### config.mk
export PLATFORM = asap7
export DESIGN_NAME = trng_capture_ctrl
export DESIGN_NICKNAME = d
export VERILOG_FILES = /design/src/rtl/trng_pkg.sv /design/src/rtl/trng_rct.sv /design/src/rtl/trng_capture_ctrl.sv
export SDC_FILE = /design/constraint.sdc
export NUM_CORES = 1
export LEC_CHECK = 0
export ABC_AREA = 1
export BUFFER_PORTS_ARGS = -buffer_cell BUFx2_ASAP7_75t_R
export CORE_ASPECT_RATIO = 1.5
export CORE_MARGIN = 3
export CORE_UTILIZATION = 30
export CORNER = WC
export CTS_BUF_LIST = BUFx4_ASAP7_75t_R BUFx8_ASAP7_75t_R
export DETAILED_ROUTE_END_ITERATION = 10
export HOLD_SLACK_MARGIN = 12.0
export PLACE_DENSITY = 0.61
export SETUP_SLACK_MARGIN = 5.0
export SLEW_MARGIN = 5
export SYNTH_ARGS = -nofsm -noshare
export SYNTH_HDL_FRONTEND = slang
export SYNTH_SLANG_ARGS = --single-unit
export TNS_END_PERCENT = 30
### constraint.sdc
# times in ps, capacitances in fF
create_clock -name i_clk -period 610 [get_ports i_clk]
set_clock_uncertainty 15 [all_clocks]
set_input_delay 0 -clock i_clk [delete_from_list [all_inputs] [get_ports i_clk]]
set_output_delay 0 -clock i_clk [all_outputs]
set_load 3 [all_outputs]
### src/rtl/trng_pkg.sv
// ----------------------------------------------------------------------------
// trng_pkg
// Shared definitions for the TRNG capture path: sequencer state encoding and
// the byte width used on every data port.
// ----------------------------------------------------------------------------
package trng_pkg;

    localparam int unsigned BYTE_W = 8;

    typedef enum logic [1:0] {
        ST_RST   = 2'd0,
        ST_GUARD = 2'd1,
        ST_FILL  = 2'd2,
        ST_DUMP  = 2'd3
    } state_t;

endpackage

### src/rtl/trng_rct.sv
// ----------------------------------------------------------------------------
// trng_rct
// Repetition-count health test on the bytes written into the capture FIFO.
// Only built when TRNG_CAPTURE_CTRL_RCT_EN is defined.
//
// Ports:
//   i_clk, i_reset : clock, synchronous active-high reset
//   en             : a byte is being written this cycle
//   dat            : the byte being written
//   trip           : combinational; this byte makes RCT_LIMIT identical
//                    consecutive bytes
// ----------------------------------------------------------------------------
`ifdef TRNG_CAPTURE_CTRL_RCT_EN
module trng_rct
    import trng_pkg::*;
#(
    parameter int unsigned RCT_LIMIT = 32
) (
    input  logic              i_clk,
    input  logic              i_reset,
    input  logic              en,
    input  logic [BYTE_W-1:0] dat,
    output logic              trip
);

    localparam int unsigned CW = $clog2(RCT_LIMIT + 1);

    logic [CW-1:0]     run_len;
    logic [CW-1:0]     run_next;
    logic [BYTE_W-1:0] last;

    // run_len == 0 means no previous byte, so the first byte starts a run of 1
    always_comb begin
        run_next = CW'(1);
        if (run_len != '0 && dat == last) begin
            run_next = run_len + CW'(1);
        end
    end

    assign trip = en && (run_next == CW'(RCT_LIMIT));

    // The run restarts after a trip so the alarm is raised once per run
    always_ff @(posedge i_clk) begin
        if (i_reset) begin
            run_len <= '0;
            last    <= '0;
        end else if (en) begin
            last    <= dat;
            run_len <= trip ? '0 : run_next;
        end
    end

endmodule
`endif

### src/rtl/trng_capture_ctrl.sv
// ----------------------------------------------------------------------------
// trng_capture_ctrl
// Sequencer for the TRNG capture path: pulses the TRNG reset, discards a guard
// window of output, fills the FIFO at full TRNG rate, then drains it one byte
// per serial-link handshake. Re-seeds every RESET_EVERY complete dumps.
//
// Optional feature macro: TRNG_CAPTURE_CTRL_RCT_EN (repetition-count alarm).
//
// Ports:
//   i_clk, i_reset          : clock, synchronous active-high reset
//   o_trng_reset            : TRNG reset (combinational)
//   i_trng_valid/i_trng_dat : TRNG byte stream
//   o_trng_read             : TRNG byte consume (combinational)
//   o_fifo_write/o_fifo_dat : FIFO write port
//   i_fifo_full             : FIFO full
//   i_fifo_almost_empty     : exactly one entry left in the FIFO
//   o_fifo_read/i_fifo_dat  : FIFO read port, data valid one cycle after read
//   i_com_ready             : serial link can accept a byte
//   o_com_write/o_com_dat   : one-cycle byte strobe to the serial link
//   o_state                 : RST=0, GUARD=1, FILL=2, DUMP=3
//   o_dump_cnt              : completed dumps, wraps
//   o_alarm                 : sticky health alarm (0 without the macro)
// ----------------------------------------------------------------------------
module trng_capture_ctrl
    import trng_pkg::*;
#(
    parameter int unsigned RESET_CYCLES = 2,
    parameter int unsigned GUARD_CYCLES = 512,
    parameter int unsigned RESET_EVERY  = 1,
    parameter int unsigned CNT_WIDTH    = 16,
    parameter int unsigned RCT_LIMIT    = 32
) (
    input  logic                 i_clk,
    input  logic                 i_reset,
    output logic                 o_trng_reset,
    input  logic                 i_trng_valid,
    input  logic [BYTE_W-1:0]    i_trng_dat,
    output logic                 o_trng_read,
    output logic                 o_fifo_write,
    output logic [BYTE_W-1:0]    o_fifo_dat,
    input  logic                 i_fifo_full,
    input  logic                 i_fifo_almost_empty,
    output logic                 o_fifo_read,
    input  logic [BYTE_W-1:0]    i_fifo_dat,
    input  logic                 i_com_ready,
    output logic                 o_com_write,
    output logic [BYTE_W-1:0]    o_com_dat,
    output logic [1:0]           o_state,
    output logic [CNT_WIDTH-1:0] o_dump_cnt,
    output logic                 o_alarm
);

    state_t state;
    state_t state_next;

    logic [CNT_WIDTH-1:0] phase_cnt;   // dwell counter for RST and GUARD
    logic [CNT_WIDTH-1:0] since_rst;   // completed dumps since the last TRNG reset
    logic                 rd_wait;     // read issued last cycle, FIFO data valid now
    logic                 last_xfer;   // in-flight transfer carries the final entry

    logic xfer_busy;
    logic issue_rd;
    logic dump_done;
    logic fill_byte;
    logic rst_done;
    logic guard_done;
    logic reseed;
    logic rct_trip;

    assign xfer_busy  = o_fifo_read | rd_wait | o_com_write;
    assign issue_rd   = (state == ST_DUMP) && i_com_ready && !xfer_busy;
    assign dump_done  = (state == ST_DUMP) && o_com_write && last_xfer;
    // A byte that arrives while full is visible is consumed but never written
    assign fill_byte  = (state == ST_FILL) && i_trng_valid && !i_fifo_full;
    assign rst_done   = phase_cnt == CNT_WIDTH'(RESET_CYCLES - 1);
    assign guard_done = phase_cnt == CNT_WIDTH'(GUARD_CYCLES - 1);
    assign reseed     = since_rst == CNT_WIDTH'(RESET_EVERY - 1);

    assign o_trng_reset = i_reset || (state == ST_RST);
    assign o_trng_read  = ((state == ST_GUARD) || (state == ST_FILL)) && i_trng_valid;
    assign o_state      = state;

    // ------------------------------------------------------------------
    // State register
    // ------------------------------------------------------------------
    always_ff @(posedge i_clk) begin
        if (i_reset) begin
            state <= ST_RST;
        end else begin
            state <= state_next;
        end
    end

    // ------------------------------------------------------------------
    // Next-state logic
    // ------------------------------------------------------------------
    always_comb begin
        state_next = state;
        case (state)
            ST_RST: begin
                if (rst_done) state_next = ST_GUARD;
            end
            ST_GUARD: begin
                if (guard_done) state_next = ST_FILL;
            end
            ST_FILL: begin
                if (rct_trip) begin
                    state_next = ST_RST;
                end else if (i_fifo_full) begin
                    state_next = ST_DUMP;
                end
            end
            ST_DUMP: begin
                if (dump_done) state_next = reseed ? ST_RST : ST_FILL;
            end
            default: state_next = ST_RST;
        endcase
    end

    // ------------------------------------------------------------------
    // Counters, FIFO write path and the DUMP read/forward handshake
    // ------------------------------------------------------------------
    always_ff @(posedge i_clk) begin
        if (i_reset) begin
            phase_cnt    <= '0;
            since_rst    <= '0;
            o_dump_cnt   <= '0;
            o_fifo_write <= 1'b0;
            o_fifo_dat   <= '0;
            o_fifo_read  <= 1'b0;
            rd_wait      <= 1'b0;
            last_xfer    <= 1'b0;
            o_com_write  <= 1'b0;
            o_com_dat    <= '0;
        end else begin
            if (state_next != state) begin
                phase_cnt <= '0;
            end else if ((state == ST_RST) || (state == ST_GUARD)) begin
                phase_cnt <= phase_cnt + CNT_WIDTH'(1);
            end

            o_fifo_write <= fill_byte;
            if (fill_byte) begin
                o_fifo_dat <= i_trng_dat;
            end

            o_fifo_read <= issue_rd;
            if (issue_rd) begin
                last_xfer <= i_fifo_almost_empty;
            end
            rd_wait     <= o_fifo_read;
            o_com_write <= rd_wait;
            if (rd_wait) begin
                o_com_dat <= i_fifo_dat;
            end

            if (dump_done) begin
                o_dump_cnt <= o_dump_cnt + CNT_WIDTH'(1);
            end
            // Any entry into RST (re-seed or alarm) restarts the dump schedule
            if ((state_next == ST_RST) && (state != ST_RST)) begin
                since_rst <= '0;
            end else if (dump_done) begin
                since_rst <= since_rst + CNT_WIDTH'(1);
            end
        end
    end

`ifdef TRNG_CAPTURE_CTRL_RCT_EN
    // The tripping byte is still written; the fill is abandoned after it
    trng_rct #(
        .RCT_LIMIT (RCT_LIMIT)
    ) u_rct (
        .i_clk   (i_clk),
        .i_reset (i_reset),
        .en      (fill_byte),
        .dat     (i_trng_dat),
        .trip    (rct_trip)
    );

    always_ff @(posedge i_clk) begin
        if (i_reset) begin
            o_alarm <= 1'b0;
        end else if (rct_trip) begin
            o_alarm <= 1'b1;
        end
    end
`else
    // RCT_LIMIT has no effect without the health test
    logic unused_rct_limit;
    assign unused_rct_limit = ^RCT_LIMIT;
    assign rct_trip         = 1'b0;
    assign o_alarm          = 1'b0;
`endif

endmodule

Word level (Yosys, flattened, before mapping)
Index checks and enable logic that the tools add are counted.

word-level totals
  input bits = 22
  output and inout bits = 40
  word-level logic and storage cells = 47
  register bits after elaboration = 71

operators by class
  equality and inequality tests = 6
  muxes and demuxes = 6
  $add $sub $neg = 3
  bitwise gates (word level) = 2
  reduce and logical (&&, ||, !) cells = 19

operators with widths
  cell                                            number
  adder 16 x 1 -> 16 bit, second input constant   3
  == test 16 x 1 -> 1 bit, second input constant  1
  == test 16 x 9 -> 1 bit, second input constant  1
  zero test 16 bit                                1
  2-to-1 mux 2 bit                                5
  logical AND 1 bit                               8
  case mux 2 bit (4 select lines)                 1
  == test 2 bit, second input constant            2
  zero test 2 bit                                 2
  OR reduction 2 bit                              2
  logical OR 1 bit                                3
  == test 2 x 1 -> 1 bit, second input constant   1
  zero test 1 bit                                 2
  != test 2 bit                                   1
  OR 1 bit                                        2
  nonzero test 2 bit                              1

Longest topological paths before layout
Gate-level depths: netlist of run 1.

  depth after elaboration = 8
  depth in mapped cells = 11
  depth with buffers taken out = 10

Worst setup path after synthesis of run 1
OpenSTA, ideal clock, no wires.

  path kind = register -> register
  start point = reg phase_cnt[10]
  end point = reg phase_cnt[11]
  stages on the path, launching flop included = 11
  library setup time = 30.0 ps
  clock period less this slack = 425.6 ps
  buffers on the path = 1
  arrival = 380.6 ps
  setup slack = 184.4 ps
  data required time = 565.0 ps
  cells stage by stage = DFFHQNx1 > NAND2x1 > NOR2x1 > NAND2x2 > INVx1 > AOI21x1 > NOR2x1 > AOI21x1 > NAND2x2 > BUFx12f > AOI21x1

on the way
  cells in the longest elaborated chain, start to end = 5
  elaborated cells on any way between the ends = 8
  those cells by class = add/sub (1); eq/ne (3); mux (3); reduce/logical (1)

ends and longest elaborated chain
  what                                                                       RTL line                                            RTL
  start, declared                                                            trng_capture_ctrl.sv:56                             logic [CNT_WIDTH-1:0] phase_cnt;
  start signal, assigned                                                     trng_capture_ctrl.sv:139                            phase_cnt <= phase_cnt + CNT_WIDTH'(1);
  == test 16 x 9 -> 1 bit / == test 16 x 1 -> 1 bit (equally long branches)  trng_capture_ctrl.sv:76, trng_capture_ctrl.sv:75
  2-to-1 mux 2 bit, on equally long branches                                 trng_capture_ctrl.sv:104, trng_capture_ctrl.sv:101
  case mux 2 bit (4 select lines)                                            trng_capture_ctrl.sv:99                             case (state)
  != test 2 bit                                                              trng_capture_ctrl.sv:136                            if (state_next != state) begin
  OR reduction 2 bit (no source line)                                        --

Several ways; a longest one is shown, not always the timed one.
A chain may end at the register's enable or synchronous reset.

Final worst setup path of run 1
  start point = reg state[1], in the netlist o_state[1]
  end point = reg since_rst[14]

on the way
  cells in the longest elaborated chain, start to end = 8
  elaborated cells on any way between the ends = 15
  those cells by class = eq/ne (3); mux (5); reduce/logical (7)

ends and longest elaborated chain
  what                                 RTL line                                          RTL
  start, declared                      trng_capture_ctrl.sv:53                           state_t state;
  start signal, assigned               trng_capture_ctrl.sv:90                           state <= state_next;
  == test 2 bit                        trng_capture_ctrl.sv:72, trng_capture_ctrl.sv:99
  logical AND 1 bit (2 in series)      trng_capture_ctrl.sv:72                           assign dump_done = (state == ST_DUMP) && o_com_write && last_xfer;
  2-to-1 mux 2 bit                     trng_capture_ctrl.sv:114                          if (dump_done) state_next = reseed ? ST_RST : ST_FILL;
  case mux 2 bit (4 select lines)      trng_capture_ctrl.sv:99
  zero test 2 bit                      trng_capture_ctrl.sv:161                          if ((state_next == ST_RST) && (state != ST_RST)) begin
  logical AND 1 bit                    trng_capture_ctrl.sv:161
  OR reduction 2 bit (no source line)  --
  end signal, assigned                 trng_capture_ctrl.sv:164                          since_rst <= since_rst + CNT_WIDTH'(1);
  end, declared                        trng_capture_ctrl.sv:57                           logic [CNT_WIDTH-1:0] since_rst;

Several ways; a longest one is shown, not always the timed one.

==> flow_metrics.tcl, run 1 <==
set metrics [dict create \
    drc 0 \
    seq_area_frac_synth_pct 34.7 \
    cts_root_buf "BUFx4" \
    track_usage_pct 3.47 \
    synth_top_cell_by_area "DFFHQNx1" \
    clock_path_buffers 2 \
    status "finished, final reports clean" \
    dieArea_sq_um 407 \
    post_synth_fa_ha_maj_area_fraction_pct 0 \
    syn_avg_cell_area_sq_um 0.123 \
    max_freq_mhz 1780 \
    final.fill_count 947 \
    path_cells "NOR2x2 > NAND2x2 > INVx2 > AND3x1 > AOI21x1 > INVx1 > AOI21x1" \
    ir_worst_vdd_uv 860 \
    worst_slack_ps 49.0 \
    crit_family "simple AND/OR/NAND/NOR gates" \
    syn_area_sq_um 59.6 \
    diodes 0 \
    grt_overflow 0 \
    start_util_pct 30.6 \
    die_w_um 17.5 \
    synth_flop_cell "DFFHQNx1" \
    clock_sinks 71 \
    path_common_cell "AOI21x1" \
    clock_latency_ps 94 \
    core_sq_um 195 \
    drt_wl_total_mm 1.13 \
    critPathCaptureType "flop" \
    post-route-min-period_ps 561 \
    p_leak_uw 0.880 \
    wl_m3_um 547 \
    powerDensity_nw_per_um2 3270 \
    grt_pass1_vias 3832 \
    tritoncts "done" \
    slew_violations 0 \
    worst-setup-path-type "flop to flop" \
    wl_per_cell_um 1.60 \
    cp_slowest_cell "DFFHQNx1" \
    crit_start "o_state[1]" \
    postCtsHoldBufs 51 \
    yosys.area_share.simple_pct 37.4 \
    synth_commonest_cells "INVx1, NAND2x1, DFFHQNx1" \
    dpl_worst_slack_ps 47.7 \
    cts_resized 0 \
    grt.busiest_layer "M2" \
    cts_setup_buffers 0 \
    final-setup-viol-count 0 \
    ys_warn_count 1 \
    hold_viol_final 0 \
    cp.required_ps 666 \
    synth-async-reset-ratio_pct 0 \
    syn_nets 506 \
    dp_cells 639 \
    m4_length_um 73 \
    yosys-top-cells-area "DFFHQNx1, NAND2x1, NOR2x1" \
    portBuffers 60 \
    arrival_ps 617 \
    wl_m2_um 454 \
    area_growth_pct 17.0 \
    yosysMostFrequentCell "INVx1" \
    synth_compound_area_share_pct 12.0 \
    cp_slowest_stage_delay_ps 133 \
    synth_top_area_share_pct 34.7 \
    ant_nets 0 \
    grt_setup_unrepaired "false" \
    drive_gt1_share_pct 36.7 \
    cts_buffers 9 \
    netlist_instances 484 \
    m3_usage_pct 6.99 \
    worstPathMaxFanout 16 \
    clk_pin_slew_worst_paths_ps 35 \
    yosysUniqueCellTypes 39 \
    fin_nets 598 \
    drt_iter0_markers 105 \
    stdcell_count 707 \
    worstHoldStart "i_reset" \
    gr-usage-m4_pct 1.17 \
    relSlewSlack_pct 26.0 \
    finalSetupTns_ps 0 \
    grt_max_degree 30 \
    dr.pass1.iters 4 \
    use_m2_pct 7.16 \
    hpwl_um 878 \
    drv_cap 0 \
    fin_crit_sh_pct 92.0 \
    io_pins 62 \
    grt_pass1_wl_mm 1.83 \
    h-tree-depth 3 \
    row_count 63 \
    synth-xor-area-share_pct 3.23 \
    cp_num_buf_inv 2 \
    startpoint_type "flop" \
    viasPerCell 5.47 \
    synth_comb_area_leader "simple AND/OR/NAND/NOR gates" \
    die_height_um 23.3 \
    place_congestion 0.534 \
    rr_startpoint "o_state[1]" \
    vias 3867 \
    holdCritPathClass "input port to flop" \
    worst_pin_slew_ps 237 \
    ys_ff_latch 71 \
]
==> layout make-up <==
cell class	count	area [sq um]	area share, %
Clock buffer	11	1.20	1.71
Clock inverter	5	0.394	0.564
Inverter	87	3.98	5.71
Multi-Input combinational cell	291	31.4	45.0
Sequential cell	71	20.7	29.7
Tap cell	126	3.67	5.27
Tie cell	1	0.0437	0.0627
Timing Repair Buffer	115	8.38	12.0
==> power by group <==
part / internal [uW] / switching [uW] / leakage, uW
sequential: 112 / 3.35 / 0.178
clock: 30.2 / 39.6 / 0.0258
combinational: 17.3 / 25.0 / 0.675
==> sequential cells by signal, indices dropped and copies added (netlist names) <==
register,flops
o_com_write,1
since_rst,16
o_fifo_read,1
phase_cnt,16
rd_wait,1
o_com_dat,8
o_fifo_write,1
o_fifo_dat,8
last_xfer,1
o_state,2
o_dump_cnt,16
==> final timing paths <==
| check | end | slack, ps | depth (start not counted) |
|---|---|---|---|
| worst max register to register | since_rst[14] | 49 | 7 |
| worst min-delay path | o_com_write | 11 | 5 |
| worst max-delay path | since_rst[14] | 49 | 7 |
| worst min register to register | since_rst[11] | 72 | 1 |
==> logic make-up (layout without fill, tap and decap cells) <==
kind of cell,Yosys count,count (layout)
XOR/XNOR,12,12
flip-flops,71,71
other,1,1
AO/OA/AOI/OAI,63,63
AND/OR/NAND/NOR,216,216
buffers and inverters,121,218
==> cell usage in the layout (no fill, tap or decap), types with 3 or more instances in the layout <==
cell and n:
BUFx2 115, INVx1 82, NAND2x1 73, DFFHQNx1 71, NOR2x1 44, AND3x1 29
AOI21x1 23, OA211x2 17, NOR2x2 16, OAI21x1 13, AND2x2 12, XOR2x2 10
BUFx4 10, NAND3x1 8, AO21x1 7, NOR3x1 7, NAND2x2 5, OR3x1 4
INVx2 4, OR2x2 3
==> worst min-delay path: cells and delay by family <==
family,cells,cell delay (ps)
buffers and inverters,4,120
AND/OR/NAND/NOR,1,20
==> routing by layer <==
metal	share of wire (%)	up-vias
M6	0	0
M3	48	130
M2	40	2032
M5	5.1	0
M4	6.4	41
M7	0	-
M1	-	1664
==> through the flow <==
step | total power [uW] | hold slack (ps) | util, % | instance area (sq um)
2_1_floorplan | 159 | 9.67 | - | 59.6
3_3_place_gp | 159 | 36.6 | 33.1 | 64.4
3_5_place_dp | 159 | 37.2 | 33.1 | 64.4
4_1_cts | 230 | 12.2 | 35.8 | 69.7
5_1_grt | 235 | 12.4 | 35.8 | 69.8
6_report | 228 | 11.2 | 35.8 | 69.8
No activity file was read; power rests on OpenSTA's default activity.
==> inputs of run 2 (changes only) <==
==> constraint.sdc (replaced) <==
# times in ps, capacitances in fF
create_clock -name i_clk -period 610 [get_ports i_clk]
set_clock_uncertainty 15 [all_clocks]
set_input_delay 91.5 -clock i_clk [delete_from_list [all_inputs] [get_ports i_clk]]
set_output_delay 91.5 -clock i_clk [all_outputs]
set_load 3 [all_outputs]
==> run 2 against run 1 <==
- sequential power barely moved
- first-iteration DRC count decreased by 54%
- critical path type unchanged
- global-route usage fell by 0.13 points
- critical path depth is the same
- register-to-register slack better by 3 ps
- critical endpoint is now since_rst[15]
- setup slack improved by 2.6 ps
- utilization fell by 1.9 points
- maximum frequency grew 0.46%
- non-clock buffer count shrank 52
- flip-flop and latch count unchanged
- cell area decreased by 5.4%
- via count down 5.7%
==> flow_metrics.tcl, run 2 (synthesis gave the netlist of run 1 again) <==
set metrics [dict create \
    clock_path_buffers 2 \
    row_count 63 \
    die_w_um 17.5 \
    path_common_cell "AOI21x1" \
    drv_cap 0 \
    grt_pass1_wl_mm 1.75 \
    startpoint_type "flop" \
    wl_m3_um 508 \
    vias 3648 \
    status "finished, final reports clean" \
    arrival_ps 612 \
    viasPerCell 5.57 \
    clock_sinks 71 \
    worstPathMaxFanout 16 \
    ir_worst_vdd_uv 808 \
    dr.pass1.iters 2 \
    track_usage_pct 3.34 \
    grt_pass1_vias 3629 \
    crit_start "o_state[1]" \
    drc 0 \
    cp.required_ps 664 \
    cts_resized 0 \
    hold_viol_final 0 \
    finalSetupTns_ps 0 \
    cts_buffers 9 \
    rr_startpoint "o_state[1]" \
    worstHoldStart "i_reset" \
    grt_overflow 0 \
    total_power_uw 224 \
    final-setup-viol-count 0 \
    final.fill_count 930 \
    ant_nets 0 \
    powerDensity_nw_per_um2 3400 \
    clk_pin_slew_worst_paths_ps 38 \
    core_sq_um 195 \
    p_leak_uw 0.819 \
    relSlewSlack_pct 24.9 \
    clock_latency_ps 93 \
    worst-setup-path-type "flop to flop" \
    worst_pin_slew_ps 240 \
    path_cells "NOR2x2 > NAND2x2 > INVx2 > AND3x1 > AOI21x1 > INVx1 > AOI21x1" \
    portBuffers 60 \
    wl_m2_um 440 \
    fin_crit_sh_pct 91.6 \
    critPathCaptureType "flop" \
    drt_wl_total_mm 1.09 \
    cts_setup_buffers 0 \
    diodes 0 \
    max_freq_mhz 1790 \
    hpwl_um 883 \
    die_height_um 23.3 \
    post-route-min-period_ps 558 \
    final_common_cell "INVx1" \
    cts_root_buf "BUFx4" \
    dieArea_sq_um 407 \
    grt_max_degree 32 \
    drive_gt1_share_pct 30.4 \
    drt_iter0_markers 48 \
    mostFrequentLayoutCells "INVx1, NAND2x1, DFFHQNx1" \
    top_regs "o_dump_cnt x16, phase_cnt x16, since_rst x16" \
    fin_nets 546 \
    wl_per_cell_um 1.66 \
    h-tree-depth 3 \
    tritoncts "done" \
    slew_violations 0 \
    area_growth_pct 10.6 \
    cp_slowest_cell "DFFHQNx1" \
    start_util_pct 30.6 \
    holdCritPathClass "input port to flop" \
    io_pins 62 \
    m4_length_um 71 \
    place_congestion 0.539 \
    grt_setup_unrepaired "false" \
    postCtsHoldBufs 0 \
    cp_slowest_stage_delay_ps 134 \
]
[run 2: cell types whose count changed in the layout (fill, tap and decap cells not counted), sizes merged]
cell / change
BUF: -52
[run 2: power by group]
part           internal, uW  total, uW  switching, uW
Sequential              112        115           3.27
Clock                  30.3       70.0           39.7
Combinational          14.6       39.1           23.9
Total                   157        224           66.9
[run 2: worst max-delay path: cells and delay by family, from the launching register on]
| family | cells | cell delay [ps] |
|---|---|---|
| AO/OA/AOI/OAI | 2 | 119 |
| buffers and inverters | 2 | 110 |
| flip-flops | 1 | 134 |
| AND/OR/NAND/NOR | 3 | 152 |
[run 2: metal layers]
metal	track usage [%]	part of all wire, %	vias up
M2	6.82	40	1936
M5	1.85	6.2	2
M1	-	-	1560
M3	6.56	47	109
M6	0	0	0
M7	0	0	-
M4	1.08	6.5	41
[run 2: through the flow]
stage / hold slack [ps] / cell area, sq um / std cells / setup WS [ps] / utilization (%)
detailed placement: 72.7 / 64.4 / 639 / 54.0 / 33.1
CTS: 22.5 / 66.0 / 655 / 47.0 / 33.9
global placement: 70.3 / 64.4 / 639 / 63.6 / 33.1
global route: 21.4 / 66.0 / 655 / 25.2 / 33.9
finish: 24.4 / 66.0 / 655 / 51.5 / 33.9
floorplan: 66.9 / 59.6 / 484 / 184 / -
[run 2: path summary, 6_finish.rpt]
check                                       to  slack (ps)  cells after the start
worst max-delay path             since_rst[15]          52                      7
worst min-delay path            o_dump_cnt[15]          24                      2
worst max register to register   since_rst[15]          52                      7
worst min register to register   o_dump_cnt[1]          72                      1
[run 2: layout make-up]
cell class | count | area [sq um] | area share, %
clock buffer | 11 | 1.20 | 1.81
tap | 126 | 3.67 | 5.57
timing repair buffer | 63 | 4.59 | 6.96
clock inverter | 5 | 0.394 | 0.597
inverter | 87 | 3.98 | 6.03
sequential | 71 | 20.7 | 31.4
multi-input combinational | 291 | 31.4 | 47.6
tie | 1 | 0.0437 | 0.0663
==> inputs of run 3 (changes only) <==
--- a/config.mk
+++ b/config.mk
@@ -14,7 +14,6 @@
 export CTS_BUF_LIST = BUFx4_ASAP7_75t_R BUFx8_ASAP7_75t_R
 export DETAILED_ROUTE_END_ITERATION = 10
 export HOLD_SLACK_MARGIN = 12.0
-export PLACE_DENSITY = 0.61
 export SETUP_SLACK_MARGIN = 5.0
 export SLEW_MARGIN = 5
 export SYNTH_ARGS = -nofsm -noshare
==> run 3 against run 2 <==
- critical path depth unchanged
- clock power down 8.1%
- utilization down 0.052 points
- combinational power up 2%
- worst hold slack better by 0.73 ps
- count of clock-buffer cells in the layout unchanged
- die area unchanged
- cell count up 0.15%
- power down 2.4%
- flip-flop and latch count unchanged
- wire length up 2.1%
==> flow_metrics.tcl, run 3 (synthesis gave the netlist of run 1 again) <==
set metrics [dict create \
    io_pins 62 \
    portBuffers 60 \
    row_count 63 \
    ant_nets 0 \
    post-route-min-period_ps 544 \
    wl_per_cell_um 1.70 \
    final_common_cell "INVx1" \
    place_area_sq_um 64.5 \
    reg2regPathDepth 7 \
    drc 0 \
    cts_buffers 9 \
    setup.worst_path.end "since_rst[14]" \
    cts_resized 0 \
    drv_cap 0 \
    final.fill_count 934 \
    grt_setup_unrepaired "false" \
    clock_sinks 71 \
    top_regs "o_dump_cnt x16, phase_cnt x16, since_rst x16" \
    cp_slowest_stage_delay_ps 121 \
    wl_m2_um 431 \
    drt_wl_total_mm 1.11 \
    worst_pin_slew_ps 227 \
    hpwl_um 901 \
    drt_iter0_markers 39 \
    dieArea_sq_um 407 \
    powerDensity_nw_per_um2 3320 \
    grt_max_degree 32 \
    cp_slowest_cell "DFFHQNx1" \
    mostFrequentLayoutCells "INVx1, NAND2x1, DFFHQNx1" \
    core_sq_um 195 \
    grt_overflow 0 \
    m4_length_um 78 \
    crit_family "simple AND/OR/NAND/NOR gates" \
    postCtsHoldBufs 0 \
    grt_pass1_vias 3713 \
    crit_cells 7 \
    track_usage_pct 3.42 \
    die_height_um 23.3 \
    ir_worst_vdd_uv 1050 \
    finalSetupTns_ps 0 \
    grt_pass1_wl_mm 1.79 \
    startpoint_type "flop" \
    worst-setup-path-type "flop to flop" \
    max_freq_mhz 1840 \
    clk_pin_slew_worst_paths_ps 36 \
    worstPathMaxFanout 16 \
    clock_path_buffers 2 \
    r2r_slack_ps 66 \
    stdcell_count 656 \
    cp_num_buf_inv 2 \
    dp_cells 640 \
    die_w_um 17.5 \
    dpl_worst_slack_ps 70.7 \
    drive_gt1_share_pct 30.6 \
    diodes 0 \
    worst_slack_ps 66.3 \
    hold_viol_final 0 \
    final-setup-viol-count 0 \
    rr_startpoint "o_state[1]" \
    status "finished, final reports clean" \
    cp.required_ps 663 \
    fin_crit_sh_pct 89.1 \
    cts_root_buf "BUFx4" \
    critPathCaptureType "flop" \
    start_util_pct 30.6 \
    stdcell_area_sq_um 65.9 \
    arrival_ps 596 \
    crit_start "o_state[1]" \
    h-tree-depth 3 \
    fin_nets 547 \
    tritoncts "done" \
    r2r-end "since_rst[14]" \
    area_growth_pct 10.5 \
    cts_setup_buffers 0 \
    path_cells "NOR2x2 > NAND2x2 > INVx2 > AND3x1 > AOI21x1 > INVx1 > AOI21x1" \
    path_common_cell "AOI21x1" \
    total_power_uw 219 \
    holdCritPathClass "input port to flop" \
    slew_violations 0 \
    viasPerCell 5.55 \
    vias 3639 \
    p_leak_uw 0.816 \
    relSlewSlack_pct 28.9 \
    wl_m3_um 526 \
    clock_latency_ps 93 \
    place_congestion 0.535 \
    dr.pass1.iters 4 \
]
run 3: final cells by class:
| type | count | area [sq um] | area share (%) |
|---|---|---|---|
| multi-input combinational | 291 | 31.4 | 47.7 |
| sequential | 71 | 20.7 | 31.4 |
| timing repair buffer | 64 | 4.67 | 7.08 |
| inverter | 87 | 3.98 | 6.04 |
| tap | 126 | 3.67 | 5.58 |
| clock buffer | 11 | 1.12 | 1.70 |
| clock inverter | 5 | 0.292 | 0.443 |
| tie | 1 | 0.0437 | 0.0664 |
run 3: routing by layer:
metal,global-route usage [%],share of wire [%],vias to the layer above
M7,0,0,-
M6,0,0,0
M5,2.04,6.8,0
M4,1.27,7.0,46
M3,6.79,47,143
M2,6.66,39,1888
M1,-,-,1562
run 3: worst min path at each step:
stage	start	end	slack [ps]	cells after the start
final	i_reset	o_dump_cnt[15]	25	2
after global routing	i_fifo_dat[0]	o_com_dat[0]	23	2
after CTS	i_reset	o_dump_cnt[15]	24	2
after detailed placement	o_dump_cnt[1]	o_dump_cnt[1]	71	1
after global placement	since_rst[11]	since_rst[11]	71	1
after floorplan	since_rst[11]	since_rst[11]	67	1
run 3: power by group:
group / internal [uW] / switching (uW)
Sequential: 112 / 2.54
Clock: 26.9 / 37.3
Combinational: 14.5 / 24.9
Total: 153 / 64.8
run 3: per-stage QoR:
step	util (%)	hold WS (ps)
final	33.8	25.1
after global routing	33.8	23.1
after CTS	33.8	23.8
after detailed placement	33.1	70.7
after global placement	33.1	71.0
after floorplan	-	66.9
